## config.mk

```make
export PLATFORM = asap7
export DESIGN_NAME = risc_control_fsm
export DESIGN_NICKNAME = d
export VERILOG_FILES = /design/src/rtl/cpu_pkg.sv /design/src/rtl/risc_ctrl_outputs.sv /design/src/rtl/risc_control_fsm.sv
export SDC_FILE = /design/constraint.sdc
export NUM_CORES = 1
export LEC_CHECK = 0
export BUFFER_PORTS_ARGS = -buffer_cell BUFx2_ASAP7_75t_R
export CAP_MARGIN = 5
export CORE_AREA = 1 1 5.1 5.3
export CORNER = TC
export DETAILED_ROUTE_END_ITERATION = 12
export DIE_AREA = 0 0 6.1 6.3
export PLACE_DENSITY_LB_ADDON = 0.05
export SETUP_SLACK_MARGIN = 5.0
export SKIP_CTS_REPAIR_TIMING = 1
export SLEW_MARGIN = 0
export SYNTH_ARGS = -nofsm -noshare
export SYNTH_HDL_FRONTEND = slang
export SYNTH_SLANG_ARGS = --single-unit
```

## constraint.sdc

```tcl
# times in ps, capacitances in fF
create_clock -name clk -period 235 [get_ports clk]
set_input_delay 0 -clock clk [delete_from_list [all_inputs] [get_ports clk]]
set_output_delay 0 -clock clk [all_outputs]
set_load 5 [all_outputs]
```

## src/rtl/cpu_pkg.sv

```systemverilog
// rtl/cpu_pkg.sv - shared decoder constants, register/writeback codes and control FSM state encoding
package cpu_pkg;

    localparam logic [2:0] OPC_MOV      = 3'b110;
    localparam logic [2:0] OPC_ALU      = 3'b101;

    localparam logic [1:0] OP_MOV_IMM   = 2'b10;
    localparam logic [1:0] OP_MOV_SHIFT = 2'b00;
    localparam logic [1:0] OP_ADD       = 2'b00;
    localparam logic [1:0] OP_CMP       = 2'b01;
    localparam logic [1:0] OP_AND       = 2'b10;
    localparam logic [1:0] OP_MVN       = 2'b11;

    localparam logic [2:0] NSEL_RN      = 3'b000;
    localparam logic [2:0] NSEL_RD      = 3'b001;
    localparam logic [2:0] NSEL_RM      = 3'b010;

    localparam logic [1:0] VSEL_C       = 2'b00;
    localparam logic [1:0] VSEL_SXIMM8  = 2'b10;

    typedef enum logic [2:0] {
        S_WAIT      = 3'd0,
        S_DECODE    = 3'd1,
        S_WRITE_IMM = 3'd2,
        S_GET_A     = 3'd3,
        S_GET_B     = 3'd4,
        S_EXEC      = 3'd5,
        S_WRITE_REG = 3'd6,
        S_ERROR     = 3'd7
    } state_t;

    // Flavour of the EXEC step, captured in DECODE so EXEC outputs depend only on registers.
    typedef enum logic [1:0] {
        EX_ALU    = 2'd0,
        EX_ZERO_A = 2'd1,
        EX_CMP    = 2'd2
    } exec_t;

endpackage

```

## src/rtl/risc_ctrl_outputs.sv

```systemverilog
// rtl/risc_ctrl_outputs.sv - state -> datapath control vector decode; err output only with CTRL_ILLEGAL_TRAP_EN
module risc_ctrl_outputs
    import cpu_pkg::*;
(
    input  state_t      state_i,
    input  exec_t       kind_i,
    output logic        w_o,
    output logic [2:0]  nsel_o,
    output logic [1:0]  vsel_o,
    output logic        write_o,
    output logic        loada_o,
    output logic        loadb_o,
    output logic        asel_o,
    output logic        bsel_o,
    output logic        loadc_o,
    output logic        loads_o
`ifdef CTRL_ILLEGAL_TRAP_EN
    ,
    output logic        err_o
`endif
);

    always_comb begin
        w_o     = 1'b0;
        nsel_o  = NSEL_RN;
        vsel_o  = VSEL_C;
        write_o = 1'b0;
        loada_o = 1'b0;
        loadb_o = 1'b0;
        asel_o  = 1'b0;
        bsel_o  = 1'b0;
        loadc_o = 1'b0;
        loads_o = 1'b0;
        case (state_i)
            S_WAIT:      w_o = 1'b1;
            S_WRITE_IMM: begin
                nsel_o  = NSEL_RN;
                vsel_o  = VSEL_SXIMM8;
                write_o = 1'b1;
            end
            S_GET_A: begin
                nsel_o  = NSEL_RN;
                loada_o = 1'b1;
            end
            S_GET_B: begin
                nsel_o  = NSEL_RM;
                loadb_o = 1'b1;
            end
            S_EXEC: begin
                loadc_o = 1'b1;
                asel_o  = (kind_i == EX_ZERO_A);
                loads_o = (kind_i == EX_CMP);
            end
            S_WRITE_REG: begin
                nsel_o  = NSEL_RD;
                vsel_o  = VSEL_C;
                write_o = 1'b1;
            end
            default: ;
        endcase
    end

`ifdef CTRL_ILLEGAL_TRAP_EN
    assign err_o = (state_i == S_ERROR);
`endif

endmodule

```

## src/rtl/risc_control_fsm.sv

```systemverilog
// rtl/risc_control_fsm.sv - Moore sequencer for the 5-step RISC datapath; CTRL_ILLEGAL_TRAP_EN adds a sticky ERROR state
module risc_control_fsm
    import cpu_pkg::*;
#(
    parameter int STATE_W = 3
) (
    input  logic        clk,
    input  logic        reset,
    input  logic        s,
    input  logic [2:0]  opcode,
    input  logic [1:0]  op,
    output logic        w,
    output logic [2:0]  nsel,
    output logic [1:0]  vsel,
    output logic        write,
    output logic        loada,
    output logic        loadb,
    output logic        asel,
    output logic        bsel,
    output logic        loadc,
    output logic        loads
`ifdef CTRL_ILLEGAL_TRAP_EN
    ,
    output logic        err
`endif
);

    logic [STATE_W-1:0] state_q;
    state_t             state_d;
    state_t             cur;
    exec_t              kind_q, kind_d;

    assign cur = state_t'(state_q);

`ifdef CTRL_ILLEGAL_TRAP_EN
    localparam state_t ILLEGAL_NEXT = S_ERROR;
`else
    localparam state_t ILLEGAL_NEXT = S_WAIT;
`endif

    always_comb begin
        state_d = cur;
        kind_d  = kind_q;
        case (cur)
            S_WAIT:      if (s) state_d = S_DECODE;
            S_DECODE: begin
                state_d = ILLEGAL_NEXT;
                if (opcode == OPC_MOV && op == OP_MOV_IMM) begin
                    state_d = S_WRITE_IMM;
                end else if (opcode == OPC_MOV && op == OP_MOV_SHIFT) begin
                    state_d = S_GET_B;
                    kind_d  = EX_ZERO_A;
                end else if (opcode == OPC_ALU) begin
                    case (op)
                        OP_ADD, OP_AND: begin
                            state_d = S_GET_A;
                            kind_d  = EX_ALU;
                        end
                        OP_CMP: begin
                            state_d = S_GET_A;
                            kind_d  = EX_CMP;
                        end
                        default: begin
                            state_d = S_GET_B;
                            kind_d  = EX_ZERO_A;
                        end
                    endcase
                end
            end
            S_WRITE_IMM: state_d = S_WAIT;
            S_GET_A:     state_d = S_GET_B;
            S_GET_B:     state_d = S_EXEC;
            S_EXEC:      state_d = (kind_q == EX_CMP) ? S_WAIT : S_WRITE_REG;
            S_WRITE_REG: state_d = S_WAIT;
`ifdef CTRL_ILLEGAL_TRAP_EN
            S_ERROR:     state_d = S_ERROR;
`endif
            default:     state_d = S_WAIT;
        endcase
    end

    always_ff @(posedge clk) begin
        if (reset) begin
            state_q <= S_WAIT;
            kind_q  <= EX_ALU;
        end else begin
            state_q <= state_d;
            kind_q  <= kind_d;
        end
    end

    risc_ctrl_outputs u_outputs (
        .state_i (cur),
        .kind_i  (kind_q),
        .w_o     (w),
        .nsel_o  (nsel),
        .vsel_o  (vsel),
        .write_o (write),
        .loada_o (loada),
        .loadb_o (loadb),
        .asel_o  (asel),
        .bsel_o  (bsel),
        .loadc_o (loadc),
        .loads_o (loads)
`ifdef CTRL_ILLEGAL_TRAP_EN
        ,
        .err_o   (err)
`endif
    );

endmodule

```

## asap7_excerpts/config.mk

```make
# Excerpt of asap7/config.mk
# A value set with ?= is a default, which the design's own settings replace.
export DONT_USE_CELLS          = *x1p*_ASAP7* *xp*_ASAP7*
export DONT_USE_CELLS          += SDF* ICG*
export MIN_ROUTING_LAYER       ?= M2
export MIN_CLK_ROUTING_LAYER   ?= M4
export MAX_ROUTING_LAYER       ?= M7
```

## asap7_excerpts/tech.lef

```lef
# Excerpt of asap7/lef/asap7_tech_1x_201209.lef
LAYER M1
  TYPE ROUTING ;
  DIRECTION VERTICAL ;
  PITCH 0.036 ;
  WIDTH 0.018 ;
END M1
LAYER M2
  TYPE ROUTING ;
  DIRECTION HORIZONTAL ;
  WIDTH 0.018 ;
  PITCH 0.045 0.036 ;
END M2
LAYER M3
  TYPE ROUTING ;
  DIRECTION VERTICAL ;
  PITCH 0.036 ;
  WIDTH 0.018 ;
END M3
LAYER M4
  TYPE ROUTING ;
  DIRECTION HORIZONTAL ;
  PITCH 0.048 ;
  WIDTH 0.024 ;
END M4
LAYER M5
  TYPE ROUTING ;
  DIRECTION VERTICAL ;
  PITCH 0.048 ;
  WIDTH 0.024 ;
END M5
LAYER M6
  TYPE ROUTING ;
  DIRECTION HORIZONTAL ;
  PITCH 0.064 ;
  WIDTH 0.032 ;
END M6
LAYER M7
  TYPE ROUTING ;
  DIRECTION VERTICAL ;
  PITCH 0.064 ;
  WIDTH 0.032 ;
  TYPE ROUTING ;
  DIRECTION VERTICAL ;
END M7
# Excerpt of asap7/lef/asap7sc7p5t_28_R_1x_220121a.lef
SITE asap7sc7p5t
  CLASS CORE ;
  SIZE 0.054 BY 0.270 ;
END asap7sc7p5t
```

## asap7_excerpts/setRC.tcl

```tcl
# Excerpt of asap7/setRC.tcl
# kohm/um and fF/um, for estimates until the routed wires are extracted.
set_layer_rc -layer M2 -resistance 4.62311E-02 -capacitance 1.84542E-01
set_layer_rc -layer M3 -resistance 3.63251E-02 -capacitance 1.53955E-01
set_layer_rc -layer M4 -resistance 2.03083E-02 -capacitance 1.89434E-01
set_layer_rc -layer M5 -resistance 1.93005E-02 -capacitance 1.71593E-01
set_layer_rc -layer M6 -resistance 1.18619E-02 -capacitance 1.76146E-01
set_layer_rc -layer M7 -resistance 1.25311E-02 -capacitance 1.47030E-01
set_wire_rc -signal -resistance 3.23151E-02 -capacitance 1.73323E-01
set_wire_rc -clock -resistance 5.13971E-02 -capacitance 1.44549E-01
```

## asap7_excerpts/cells.lib

```liberty
/* An excerpt, not the whole library; the values are those that the flow read. Cells: for some kinds
   of gate, the type with the most instances after synthesis (run 1). It also covers part of the
   worst setup path after layout (run 1). Delay tables are given for some arcs of that path, cut to
   the rows and columns near its slews and loads. Further tables are examples, with their first few
   index points only. All files have the units and conditions of the first. Everything else is left
   out. */
/* asap7/lib/NLDM/asap7sc7p5t_INVBUF_RVT_TT_nldm_220122.lib.gz */
library (asap7sc7p5t_INVBUF_RVT_TT_nldm_211120) {
  delay_model : table_lookup;
  capacitive_load_unit (1,ff);
  leakage_power_unit : "1pW";
  time_unit : "1ps";
  voltage_unit : "1V";
  nom_temperature : 25;
  nom_voltage : 0.7;
  operating_conditions (PVT_0P7V_25C) {
    process : 1;
    temperature : 25;
    voltage : 0.7;
  }
  lu_table_template (delay_template_7x7_x1) {
    variable_1 : input_net_transition;
    variable_2 : total_output_net_capacitance;
  }
  cell (BUFx2_ASAP7_75t_R) {
    area : 0.0729;
    pin (Y) {
      direction : output;
      function : "A";
      timing () {
        related_pin : "A";
        timing_sense : positive_unate;
        timing_type : combinational;
        cell_rise (delay_template_7x7_x1) {
          index_1 ("10, 20");
          index_2 ("2.88, 5.76");
          values ( \
            "22.2233, 28.3809", \
            "25.515, 31.5351" \
          );
        }
      }
    }
    pin (A) {
      direction : input;
      capacitance : 0.534279;
      rise_capacitance : 0.534279;
      fall_capacitance : 0.53423;
    }
  }
  cell (BUFx3_ASAP7_75t_R) {
    area : 0.08748;
    pin (Y) {
      direction : output;
      function : "A";
      timing () {
        related_pin : "A";
        timing_sense : positive_unate;
        timing_type : combinational;
        cell_fall (delay_template_7x7_x1) {
          index_1 ("20, 40");
          index_2 ("2.88, 5.76");
          values ( \
            "24.2364, 27.9728", \
            "30.5576, 34.4179" \
          );
        }
      }
    }
    pin (A) {
      direction : input;
      capacitance : 0.62959;
      rise_capacitance : 0.62959;
      fall_capacitance : 0.629566;
    }
  }
  cell (INVx1_ASAP7_75t_R) {
    area : 0.04374;
    leakage_power () {
      value : 51.1588;
    }
    pin (Y) {
      direction : output;
      function : "!A";
      timing () {
        related_pin : "A";
        timing_sense : negative_unate;
        timing_type : combinational;
        cell_rise (delay_template_7x7_x1) {
          index_1 ("10, 20");
          index_2 ("1.44, 2.88");
          values ( \
            "11.6159, 17.3129", \
            "15.2686, 21.1646" \
          );
        }
      }
    }
    pin (A) {
      direction : input;
      capacitance : 0.619928;
      rise_capacitance : 0.619928;
      fall_capacitance : 0.619647;
    }
  }
}
/* asap7/lib/NLDM/asap7sc7p5t_OA_RVT_TT_nldm_211120.lib.gz */
library (asap7sc7p5t_OA_RVT_TT_nldm_211120) {
  cell (OA21x2_ASAP7_75t_R) {
    area : 0.10206;
    leakage_power () {
      value : 177.822;
    }
    pin (Y) {
      direction : output;
      function : "(A1 * B) + (A2 * B)";
    }
    pin (A1) {
      direction : input;
      capacitance : 0.554684;
      rise_capacitance : 0.547145;
      fall_capacitance : 0.554684;
    }
    pin (A2) {
      direction : input;
      capacitance : 0.584891;
      rise_capacitance : 0.583924;
      fall_capacitance : 0.584891;
    }
    pin (B) {
      direction : input;
      capacitance : 0.572654;
      rise_capacitance : 0.572654;
      fall_capacitance : 0.565111;
    }
  }
}
/* asap7/lib/NLDM/asap7sc7p5t_SEQ_RVT_TT_nldm_220123.lib */
library (asap7sc7p5t_SEQ_RVT_TT_nldm_220123) {
  lu_table_template (delay_template_7x7) {
    variable_1 : input_net_transition;
    variable_2 : total_output_net_capacitance;
  }
  power_lut_template (passive_power_template_7x1) {
    variable_1 : input_transition_time;
  }
  cell (DFFHQNx1_ASAP7_75t_R) {
    area : 0.2916;
    leakage_power () {
      value : 229.737;
    }
    pin (QN) {
      direction : output;
      function : "IQN";
      timing () {
        related_pin : "CLK";
        timing_sense : non_unate;
        timing_type : rising_edge;
        cell_fall (delay_template_7x7) {
          index_1 ("10, 20, 40");
          index_2 ("0.72, 1.44, 2.88");
          values ( \
            "47.1353, 52.3665, 60.6831", \
            "50.4067, 55.6394, 63.9543", \
            "56.0443, 61.2689, 69.5821" \
          );
        }
      }
    }
    pin (CLK) {
      direction : input;
      capacitance : 0.474736;
      rise_capacitance : 0.474467;
      fall_capacitance : 0.474736;
      internal_power () {
        when : "(!D * !QN)";
        fall_power (passive_power_template_7x1) {
          index_1 ("5, 10");
          values ( \
            "0.573837, 0.570405" \
          );
        }
      }
    }
    pin (D) {
      direction : input;
      capacitance : 0.558822;
      rise_capacitance : 0.558822;
      fall_capacitance : 0.555706;
    }
    ff (IQN,IQNN) {
      clocked_on : "CLK";
      next_state : "!D";
    }
  }
}
/* asap7/lib/NLDM/asap7sc7p5t_SIMPLE_RVT_TT_nldm_211120.lib.gz */
library (asap7sc7p5t_SIMPLE_RVT_TT_nldm_211120) {
  lu_table_template (delay_template_7x7_x1) {
    variable_1 : input_net_transition;
    variable_2 : total_output_net_capacitance;
  }
  cell (AND3x1_ASAP7_75t_R) {
    area : 0.08748;
    leakage_power () {
      value : 100.76;
    }
    pin (Y) {
      direction : output;
      function : "(A * B * C)";
      timing () {
        related_pin : "B";
        timing_sense : positive_unate;
        timing_type : combinational;
        cell_rise (delay_template_7x7_x1) {
          index_1 ("20, 40, 80");
          index_2 ("1.44, 2.88");
          values ( \
            "30.0796, 36.5231", \
            "34.1009, 40.6426", \
            "39.9638, 46.6283" \
          );
        }
      }
      timing () {
        related_pin : "C";
        timing_sense : positive_unate;
        timing_type : combinational;
        cell_rise (delay_template_7x7_x1) {
          index_1 ("20, 40");
          index_2 ("0.72, 1.44, 2.88");
          values ( \
            "26.0358, 29.7683, 36.2138", \
            "28.9377, 32.7618, 39.3041" \
          );
        }
      }
    }
    pin (A) {
      direction : input;
      capacitance : 0.589755;
      rise_capacitance : 0.589102;
      fall_capacitance : 0.589755;
    }
    pin (B) {
      direction : input;
      capacitance : 0.553015;
      rise_capacitance : 0.553015;
      fall_capacitance : 0.541101;
    }
    pin (C) {
      direction : input;
      capacitance : 0.55229;
      rise_capacitance : 0.55229;
      fall_capacitance : 0.539277;
    }
  }
  cell (NAND2x1_ASAP7_75t_R) {
    area : 0.08748;
    leakage_power () {
      value : 91.2355;
    }
    pin (Y) {
      direction : output;
      function : "(!A) + (!B)";
    }
    pin (A) {
      direction : input;
      capacitance : 0.990183;
      rise_capacitance : 0.990183;
      fall_capacitance : 0.953971;
    }
    pin (B) {
      direction : input;
      capacitance : 0.990331;
      rise_capacitance : 0.988843;
      fall_capacitance : 0.990331;
    }
  }
}
```

# After elaboration in Yosys (flattened, before gate mapping)
# Index checks and enable logic that the tools add are counted.
[word_totals]
register_bits = 5
out_inout_bits = 13
word_cells = 44
[op_classes]
eq_ne = 13
mux = 19
bitwise_logic = 1
reduce_logical = 9
[op_table]
columns = ["cell", "n"]
rows = [
  ["two-way mux 3 bit", 6],
  ["== test 3 bit (second input constant)", 5],
  ["case mux 3 bit (5 select lines)", 1],
  ["case mux 2 bit (2 select lines)", 2],
  ["two-way mux 1 bit", 7],
  ["== test 3 x 2 -> 1 bit (second input constant)", 2],
  ["two-way mux 2 bit", 3],
  ["== test 2 x 1 -> 1 bit (second input constant)", 2],
  ["== test 2 bit (second input constant)", 2],
  ["OR reduction 2 bit", 2],
  ["== test 3 x 1 -> 1 bit (second input constant)", 1],
  ["zero test 3 bit", 1],
  ["AND reduction 3 bit", 1],
  ["OR reduction 3 bit", 1],
  ["logical AND 1 bit", 2],
  ["zero test 2 bit", 1],
  ["!= test 2 bit (second input constant)", 1],
  ["nonzero test 2 bit", 1],
  ["NOT 1 bit", 1],
]

# Logic depth before layout (Yosys ltp)
# Gate-level depths: netlist (run 1).
[logic_depth]
word_depth = 7
ltp_mapped = 5

# Hierarchy
# Synthesis (run 1) repeated with hierarchy kept, for this count alone.
[unflattened]
cells_unflattened = 64
area_unflattened_um2 = 6.401
[modules_own_cells]
columns = ["mod", "instances", "cells_each", "area_per_inst_um2", "seq_area_each_um2"]
rows = [
  ["risc_control_fsm", 1, 44, 4.928, 1.458],
  ["risc_ctrl_outputs", 1, 20, 1.473, 0.000],
]

# Least setup slack after synthesis (run 1)
# Ideal clock, no wire load.
[synth_timing]
path_kind = "register -> register"
from = "reg state_q[2], in the netlist cur[2]"
to = "reg kind_q[1]"
setup_time_ps = 20.5
arrival_time_ps = 194.9
path_slack_ps = 19.6
path_stages_with_launch = 6
n_path_buf = 0
period_less_slack_ps = 215.4
cell_sequence = "DFFHQNx1 -> INVx4 -> OR4x1 -> AO21x2 -> OR3x1 -> AOI21x1"
[synth_between]
elab_chain_len = 2
[synth_rtl]
columns = ["element", "line_no", "source"]
rows = [
  ["from (decl)", "risc_control_fsm.sv:28", "logic [STATE_W-1:0] state_q;"],
  ["from (signal assigned)", "risc_control_fsm.sv:87", "state_q <= state_d;"],
  ["== test 3 x 1 -> 1 bit", "risc_control_fsm.sv:44", "case (cur)"],
  ["AND reduction 3 bit (no source line)", "-", ""],
  ["to (signal assigned)", "risc_control_fsm.sv:88", "kind_q <= kind_d;"],
  ["to (decl)", "risc_control_fsm.sv:31", "exec_t kind_q, kind_d;"],
]
# Every way passes these cells.
# A chain may end at the register's enable or synchronous reset.

# Worst setup path in the final report (run 1)
[layout_timing]
from = "reg state_q[0], in the netlist cur[0]"
to = "out loads"
[layout_between]
elab_chain_len = 2
[layout_rtl]
columns = ["element", "line_no", "source"]
rows = [
  ["== test 3 bit", "risc_ctrl_outputs.sv:34", "case (state_i)"],
  ["two-way mux 1 bit", "risc_ctrl_outputs.sv:34", ""],
  ["to (decl)", "risc_control_fsm.sv:21", "output logic loads"],
]
# Every way passes these cells.

# Use of the excerpt's cells after synthesis (run 1)
[synth_cells_by_type]
columns = ["cell", "n", "area_um2"]
rows = [
  ["AND3x1", 10, 0.875],
  ["INVx1", 9, 0.394],
  ["DFFHQNx1", 5, 1.458],
  ["OA21x2", 4, 0.408],
  ["NAND2x1", 4, 0.350],
  ["BUFx2", 4, 0.292],
  ["other types (13)", 19, 1.808],
  ["all cells", 55, 5.584],
]

# Worst setup path after layout (run 1), arc by arc
# Extracted parasitics: loads include the wires, and delays are computed at the effective capacitance, not at the whole load.
[layout_path_start]
path_kind = "register -> output"
launch_clk_at_ps = 35.6
[layout_path_arcs]
columns = ["cell", "arc", "edges", "wire_delay_in_ps", "input_transition_ps", "output_load_fF", "arc_delay_ps"]
rows = [
  ["DFFHQNx1", "CLK -> QN", "rise -> fall", 0.0, 12.7, 1.43, 53.1],
  ["BUFx3", "A -> Y", "fall -> fall", 0.0, 24.7, 5.21, 28.4],
  ["INVx1", "A -> Y", "fall -> rise", 0.8, 17.6, 1.84, 16.0],
  ["AND3x1", "B -> Y", "rise -> rise", 0.1, 20.6, 1.87, 32.0],
  ["AND3x1", "C -> Y", "rise -> rise", 0.2, 22.9, 0.56, 25.6],
  ["BUFx2", "A -> Y", "rise -> rise", 0.0, 11.6, 5.12, 27.3],
]
[layout_path_end]
arrival_time_ps = 219.6
t_required_ps = 235.0
path_slack_ps = 15.4

==> results of run 1 <==
==> per-stage QoR <==
step | cell area [sq um] | utilization
after floorplan | 5.67 | -
after global placement | 7.64 | 0.466
after detailed placement | 7.64 | 0.466
after CTS | 7.93 | 0.484
after global routing | 8.15 | 0.497
final | 8.15 | 0.497
==> per-layer routing <==
layer | track usage | up-vias | wire length [um] | part of all wire
M3 | 0.0667 | 29 | 49 | 0.43
M2 | 0.0829 | 255 | 43 | 0.37
M6 | 0 | 0 | 0 | 0
M4 | 0.0195 | 16 | 10 | 0.087
M5 | 0.0326 | 2 | 11 | 0.096
M1 | - | 224 | - | -
M7 | 0 | - | 0 | 0
==> synth_stat cells, drive strengths merged <==
library cell   n
AND2           2
NAND2          4
AO21           3
OA211          2
AOI21          2
BUF            5
INV           11
TIELO          1
OR3            1
AND3          10
AND4           2
NOR2           1
DFFHQN         5
OR4            2
OA21           4
==> worst paths after layout <==
kind	to	slack [ps]	depth (start not counted)
setup / recovery	loads	15	5
hold / removal	cur[2]$_SDFFE_PP0P_	2	4
setup reg to reg	kind_q[1]$_SDFFE_PP0P_	31	5
hold reg to reg	kind_q[1]$_SDFFE_PP0P_	81	3
==> cell type report <==
cell class	count	area, sq um
fill	112	8.25
multi-input combinational	33	3.13
timing repair buffer	23	1.72
sequential	5	1.46
tap	30	0.875
inverter	11	0.539
clock buffer	4	0.292
tie	3	0.131
==> cells by family (layout without fill, tap and decap cells) <==
family                 count (synthesis)  in the layout  share of synthesized area
AOI/OAI and AO/OA                     11             11                      0.206
buffers and inverters                 16             38                      0.170
DFF                                    5              5                      0.261
other                                  1              3                    0.00783
and+or+nand+nor                       22             22                      0.355
==> worst min-delay path: stages <==
cell	delay, ps
BUFx2	15
INVx1	8
AOI21x1	11
OA21x2	16
==> power groups by stage <==
| stage | logic, uW | clock network [uW] | registers, uW |
|---|---|---|---|
| 4_1_cts | 15.6 | 28.1 | 26.8 |
| 3_5_place_dp | 15.6 | 0 | 27.5 |
| 5_1_grt | 17.3 | 29.8 | 26.8 |
| 2_1_floorplan | 11.9 | 0 | 27.5 |
| 6_report | 16.4 | 28.0 | 26.8 |
| 3_3_place_gp | 15.7 | 0 | 27.5 |
==> sequential cells by signal, summed over array words and instances, names as in the netlist <==
register,cells
cur,3
kind_q,2
==> run metrics, run 1 <==
yosys warns 1; cell total after placement 102; period utilization 0.934; sw power 20.8 uW; Finish-stage setup viols 0; Mapped Area 5.58 sq um; cell taking the most area after synthesis DFFHQNx1; vias post-DR 526; sw frac 0.292; Hold/Removal Path Class in2reg; DRT iter0 DRCs 0; CTS sink count 5; main area contributors after synthesis DFFHQNx1 26%, AND3x1 16%, OA21x2 7.3%; Place WS 25.9 ps; leakage ~0.0077 uW; final wirelength 115 um; TritonCTS clock tree done; #FFs+latches synth 5; I/O pin count 21; number of I/O port buffers 17; overall power 71.2 uW; initial cell density of the core 0.340; RSZ-0062 raised after global routing false; Tightest Pin Transition slightly below 40 ps; Core Region 16.4 sq um; HPWL Detailed 102 um; total gr overflow 0; cell family with most CP delay buffers and inverters; CP arrival about 220 ps; crit path launch type flop; CTS Buf Count 3; Clock Pin Slew Worst Setup and Hold Paths ~13 ps; Mapped Cells 55; outcome finished, final reports clean; Relative slew margins 0.879; CP Class reg2out; top fanout value on the critical path 8; htree depth 1; first-pass GRT wire length 197 um; largest net degree at the start of global routing 9; Yosys cell types 19; Slew Limit Fails 0; f_max 4550 MHz; number of inserted diodes 0; Worst VDD drop roughly 2200 uV; global-route usage over all layers 0.0404; Total Die Area 38.4 sq um; Die W just over 6 um; pwr/cell area 8740 mW/mm^2; layout cell share with drive strength beyond 1 0.481; Nets 88; DR pass1 iterations 1; clock network fraction of design power 0.393; row cnt 15; Root Driver BUFx2; Yosys top cell area share 0.261; cell mode on critical path AND3x1; commonest cells after routing, fill and taps aside 24 x BUFx2, 10 x AND3x1, 9 x INVx1; WP buf/inv 3; post-route ant nets 0; mean area per synthesized cell between 0.1 and 0.15 sq um; P&R area growth vs syn 46.0%; slowest CP cell DFFHQNx1; CP Cell Sequence BUFx3, INVx1, AND3x1, AND3x1, BUFx2; RD Place Congestion 0.467; max-cap violations 0; Largest stage delay, worst path 53 ps; Setup TNS 0 ps; Final Critical Period about 220 ps; later-pin clock latency in the skew report approximately 36 ps; setup slack after layout approximately 15 ps; crit end category output pin; Vias/cell 4.83; most common cell after layout, fill and taps aside BUFx2; hold path start s; final hold viol count 0; CTS Buffer Depth 2; Critical R2R Launch cur[2]$_SDFFE_PP0P_; average wire per standard cell 1.06 um; final hold slack 1.77 ps; sequential share of power 0.376; Die Ht roughly 6.3 um; Layout Cells excl Fill 109; via count of the first global-routing pass ~500; number of remaining DRC errors 0; Seq/Total Area, Yosys 0.261; Worst Skew between 1 and 1.5 ps; combinational share of power 0.230; Pint 50.4 uW; Critical Path Start cur[0]$_SDFFE_PP0P_; CP required 235 ps
(Power assumes the default switching activity.)
==> run 2, diff against run 1 <==
- CORE_AREA: 1 1 5.1 5.3 -> 1.2 1.2 5.3 5.5
- DIE_AREA: 0 0 6.1 6.3 -> 0 0 6.5 6.7
==> run metrics, run 2 (same netlist as run 1, synthesis figures left out) <==
Pint 50.9 uW (+1.1%); hold path start s; number of remaining DRC errors 0 (unchanged); Relative slew margins 0.880 (about the same); htree depth 1 (unchanged); post-route ant nets 0 (unchanged); Critical R2R Launch cur[2]$_SDFFE_PP0P_; layout cell share with drive strength beyond 1 0.488 (+0.00649); Fillers 115 (+2.7%); Setup TNS 0 ps (unchanged); Slew Limit Fails 0 (unchanged); vias post-DR 527 (+0.19%); final wirelength 118 um (+2.6%); Final Critical Period 220 ps (+0.137 ps); Final Util 0.502 (+0.00533); RSZ-0062 raised after global routing false; sw power 20.7 uW (-0.44%); global-route usage over all layers 0.0379 (-0.00248); DR pass1 iterations 4 (+3); most common cell after layout, fill and taps aside BUFx2; leakage 0.00786 uW (+1.7%); HPWL Detailed 105 um (+2.5%); average wire per standard cell 1.07 um (+1.7%); row cnt 15 (unchanged); f_max 4550 MHz (about the same); pwr/cell area 8700 mW/mm^2 (-0.44%); combinational share of power 0.239 (+0.009); Root Driver BUFx2; CP Class reg2out; Worst Skew 1.67 ps (+0.204 ps); Hold/Removal Path Class in2reg; outcome finished, final reports clean; footprint of the multi-input gates 3.13 sq um (unchanged); period utilization 0.935 (about the same); Die Ht 6.70 um (+6.3%); final hold slack 1.34 ps (-0.432 ps); final hold viol count 0 (unchanged); later-pin clock latency in the skew report 36 ps (about the same); top fanout value on the critical path 7 (-1); total gr overflow 0 (unchanged); first-pass GRT wire length 205 um (+4.1%); initial cell density of the core 0.340 (unchanged); CP required 235 ps (about the same); crit end category output pin; sw frac 0.289 (-0.00312); P&R area growth vs syn 47.5%; max reg flops 3 (unchanged); DRT iter0 DRCs 11 (+11); Nets 89 (+1.1%); crit path launch type flop; CTS sink count 5 (unchanged); sequential share of power 0.374 (-0.002); Die W 6.50 um (+6.6%); TritonCTS clock tree done; largest net degree at the start of global routing 9 (unchanged); CTS Buffer Depth 2 (unchanged); Clock Pin Slew Worst Setup and Hold Paths 13 ps (about the same); Finish-stage setup viols 0 (unchanged); CTS Buf Count 3 (unchanged); I/O pin count 21 (unchanged); number of I/O port buffers 17 (unchanged); number of inserted diodes 0 (unchanged); clock network fraction of design power 0.387 (-0.006); max-cap violations 0 (unchanged); Core Region 16.4 sq um (unchanged); RD Place Congestion 0.451 (-3.3%); Tightest Pin Transition 38.5 ps (-0.104 ps); Vias/cell 4.79 (-0.72%); Worst VDD drop 1780 uV (-18%); Critical Path Start cur[0]$_SDFFE_PP0P_; Total Die Area 43.6 sq um (+13%); CP arrival 220 ps (about the same); commonest cells after routing, fill and taps aside 24 x BUFx2, 10 x AND3x1, 9 x INVx1; register area 1.46 sq um (unchanged); via count of the first global-routing pass 523 (+5.4%)
## run 2: cell types whose count changed in the layout (fill, tap and decap cells not counted), sizes merged
cell  before  now
BUF       27   28
## run 2: worst paths after layout
check / cells after the start / slack, ps / endpoint
min: 4 / 1 / cur[2]$_SDFFE_PP0P_
min reg2reg: 3 / 78 / kind_q[1]$_SDFFE_PP0P_
max: 5 / 15 / asel
max reg2reg: 5 / 31 / kind_q[1]$_SDFFE_PP0P_
## run 2: per-stage QoR
stage                     std cells  instance area (sq um)  total power (uW)  worst slack (ps)
final                           110                   8.24              71.7              15.3
after global routing            110                   8.24              74.3              4.99
after CTS                       106                   7.93              70.5              14.0
after detailed placement        102                   7.64              43.1              26.1
after global placement          102                   7.64              43.2              27.6
after floorplan                  57                   5.67              39.4              19.6
## run 2: power groups by stage
stage	Combinational [uW]	Sequential [uW]	Clock [uW]
after detailed placement	15.6	27.5	0
final	17.1	26.8	27.7
after global routing	18.1	26.8	29.4
after floorplan	11.9	27.5	0
after global placement	15.7	27.5	0
after CTS	15.6	26.8	28.0
## run 2: layout make-up
type                            instances  area share
Sequential cell                         5       0.177
Tie cell                                3      0.0159
Timing Repair Buffer                   24       0.219
Tap cell                               30       0.106
Clock buffer                            4      0.0354
Inverter                               11      0.0655
Multi-Input combinational cell         33       0.381
## run 2: routing by layer
metal / global-route usage / routed length [um] / up-vias
M7: 0 / 0 / -
M6: 0 / 0 / 0
M5: 0.0401 / 14 / 0
M4: 0.0175 / 15 / 15
M3: 0.0617 / 49 / 44
M2: 0.0717 / 39 / 242
M1: - / - / 226
## run 2: critical path, stage by stage (launching register included)
cell and delay [ps]:
DFFHQNx1 54, BUFx3 28, INVx1 16, AND3x1 32, AND3x1 26, BUFx2 27
==> run 3, diff against run 2 <==
==> constraint.sdc (replaced) <==
# times in ps, capacitances in fF
create_clock -name clk -period 235 [get_ports clk]
set_input_delay 0 -clock clk [delete_from_list [all_inputs] [get_ports clk]]
set_output_delay 0 -clock clk [all_outputs]
set_load 0.5 [all_outputs]
==> run metrics, run 3 (same netlist as run 1, synthesis figures left out) <==
outcome finished, final reports clean; hold path start s; Die W 6.50 um (unchanged); worst reg2reg path depth 5 (unchanged); post-route cell area 8.15 sq um (-1.1%); commonest cells after routing, fill and taps aside 24 x BUFx2, 10 x AND3x1, 9 x INVx1; Core Region 16.4 sq um (unchanged); Total Die Area 43.6 sq um (unchanged); Hold Path Sink cur[2]$_SDFFE_PP0P_; layout cell share with drive strength beyond 1 0.481 (-0.00649); crit end category output pin; average wire per standard cell 1.07 um (about the same); DRT iter0 DRCs 13 (+2); reg2reg setup slack 31 ps (about the same); Root Driver BUFx2; Final Critical Period 210 ps (-9.53 ps); Fillers 116 (+0.87%); initial cell density of the core 0.340 (unchanged); reg2reg end kind_q[1]$_SDFFE_PP0P_; Final Util 0.497 (-0.00533); area of placed instances 7.64 sq um (unchanged); Vias/cell 4.75 (-0.81%); vias post-DR 518 (-1.7%); DR pass1 iterations 2 (-2); leakage 0.00773 uW (-1.7%); later-pin clock latency in the skew report 36 ps (about the same); Nets 88 (-1.1%); cell total after placement 102 (unchanged); crit path launch type flop; Relative slew margins 0.879 (about the same); Die Ht 6.70 um (unchanged); first-pass GRT wire length 205 um (unchanged); Finish-stage setup viols 0 (unchanged); period utilization 0.894 (-0.0406); htree depth 1 (unchanged); I/O pin count 21 (unchanged); RD Place Congestion 0.451 (unchanged); CP arrival 210 ps (-10 ps); row cnt 15 (unchanged); TritonCTS clock tree done; Worst Skew 1.71 ps (+0.0429 ps); most common cell after layout, fill and taps aside BUFx2; via count of the first global-routing pass 523 (unchanged); top fanout value on the critical path 8 (+1); overall power 68.2 uW (-4.8%); number of I/O port buffers 17 (unchanged); HPWL Detailed 105 um (unchanged); CTS Buf Count 3 (unchanged); Tightest Pin Transition 38.6 ps (+0.0128 ps); CTS Buffer Depth 2 (unchanged); CTS sink count 5 (unchanged); P&R area growth vs syn 46.0%; final hold viol count 0 (unchanged); total gr overflow 0 (unchanged); RSZ-0062 raised after global routing false; Worst VDD drop 1770 uV (-0.44%); Hold Crit Depth 4 (unchanged); Setup TNS 0 ps (unchanged); pwr/cell area 8370 mW/mm^2 (-3.8%); CP required 235 ps (about the same); number of inserted diodes 0 (unchanged); CP Class reg2out; f_max 4760 MHz (+4.5%); final wirelength 117 um (-0.85%); Layout Cells excl Fill 109 (-0.91%); number of remaining DRC errors 0 (unchanged); max reg flops 3 (unchanged); max-cap violations 0 (unchanged); Clock Pin Slew Worst Setup and Hold Paths 13 ps (about the same); largest net degree at the start of global routing 9 (unchanged); Hold/Removal Path Class in2reg; Critical R2R Launch cur[2]$_SDFFE_PP0P_; post-route ant nets 0 (unchanged); global-route usage over all layers 0.0379 (unchanged); Slew Limit Fails 0 (unchanged)
==> run 3: report_power, final <==
part | switching, uW | leakage [uW] | total (uW) | internal, uW
Clock | 10.7 | 0.000273 | 27.7 | 17.0
Combinational | 6.66 | 0.00635 | 13.6 | 6.97
Sequential | 0.458 | 0.00110 | 26.8 | 26.4
Total | 17.8 | 0.00773 | 68.2 | 50.4
==> run 3: worst max-delay path, cell delays in order (launching register included) <==
cell and delay [ps]:
DFFHQNx1 54, BUFx3 29, INVx1 16, AND3x1 32, AND3x1 26, BUFx2 18
==> run 3: area by class of cell <==
cell class / count / area [sq um] / share of cell area
Tie cell: 3 / 0.131 / 0.0161
Tap cell: 30 / 0.875 / 0.107
Timing Repair Buffer: 23 / 1.72 / 0.211
Multi-Input combinational cell: 33 / 3.13 / 0.385
Inverter: 11 / 0.539 / 0.0662
Sequential cell: 5 / 1.46 / 0.179
Clock buffer: 4 / 0.292 / 0.0358
==> run 3: through the flow <==
stage	worst slack [ps]	hold slack, ps
3_5_place_dp	26.1	17.6
6_report	24.8	1.44
3_3_place_gp	27.6	17.4
4_1_cts	24.0	-22.0
2_1_floorplan	19.6	-5.29
5_1_grt	14.0	1.45
==> run 3: worst max path at each step <==
stage,startpoint,end,slack [ps],cells after the start
after floorplan,cur[2]$_SDFFE_PP0P_,kind_q[1]$_SDFFE_PP0P_,20,5
after global placement,cur[2]$_SDFFE_PP0P_,kind_q[1]$_SDFFE_PP0P_,28,5
after detailed placement,cur[2]$_SDFFE_PP0P_,kind_q[1]$_SDFFE_PP0P_,26,5
after CTS,cur[0]$_SDFFE_PP0P_,asel,24,5
after global routing,cur[0]$_SDFFE_PP0P_,asel,14,5
final,cur[0]$_SDFFE_PP0P_,asel,25,5
==> run 3: layer usage <==
layer  track usage  wire (um)  vias up
M1               -          -      224
M2          0.0717         39      236
M3          0.0617         48       43
M4          0.0175         15       15
M5          0.0401         14        0
M6               0          0        0
M7               0          0        -
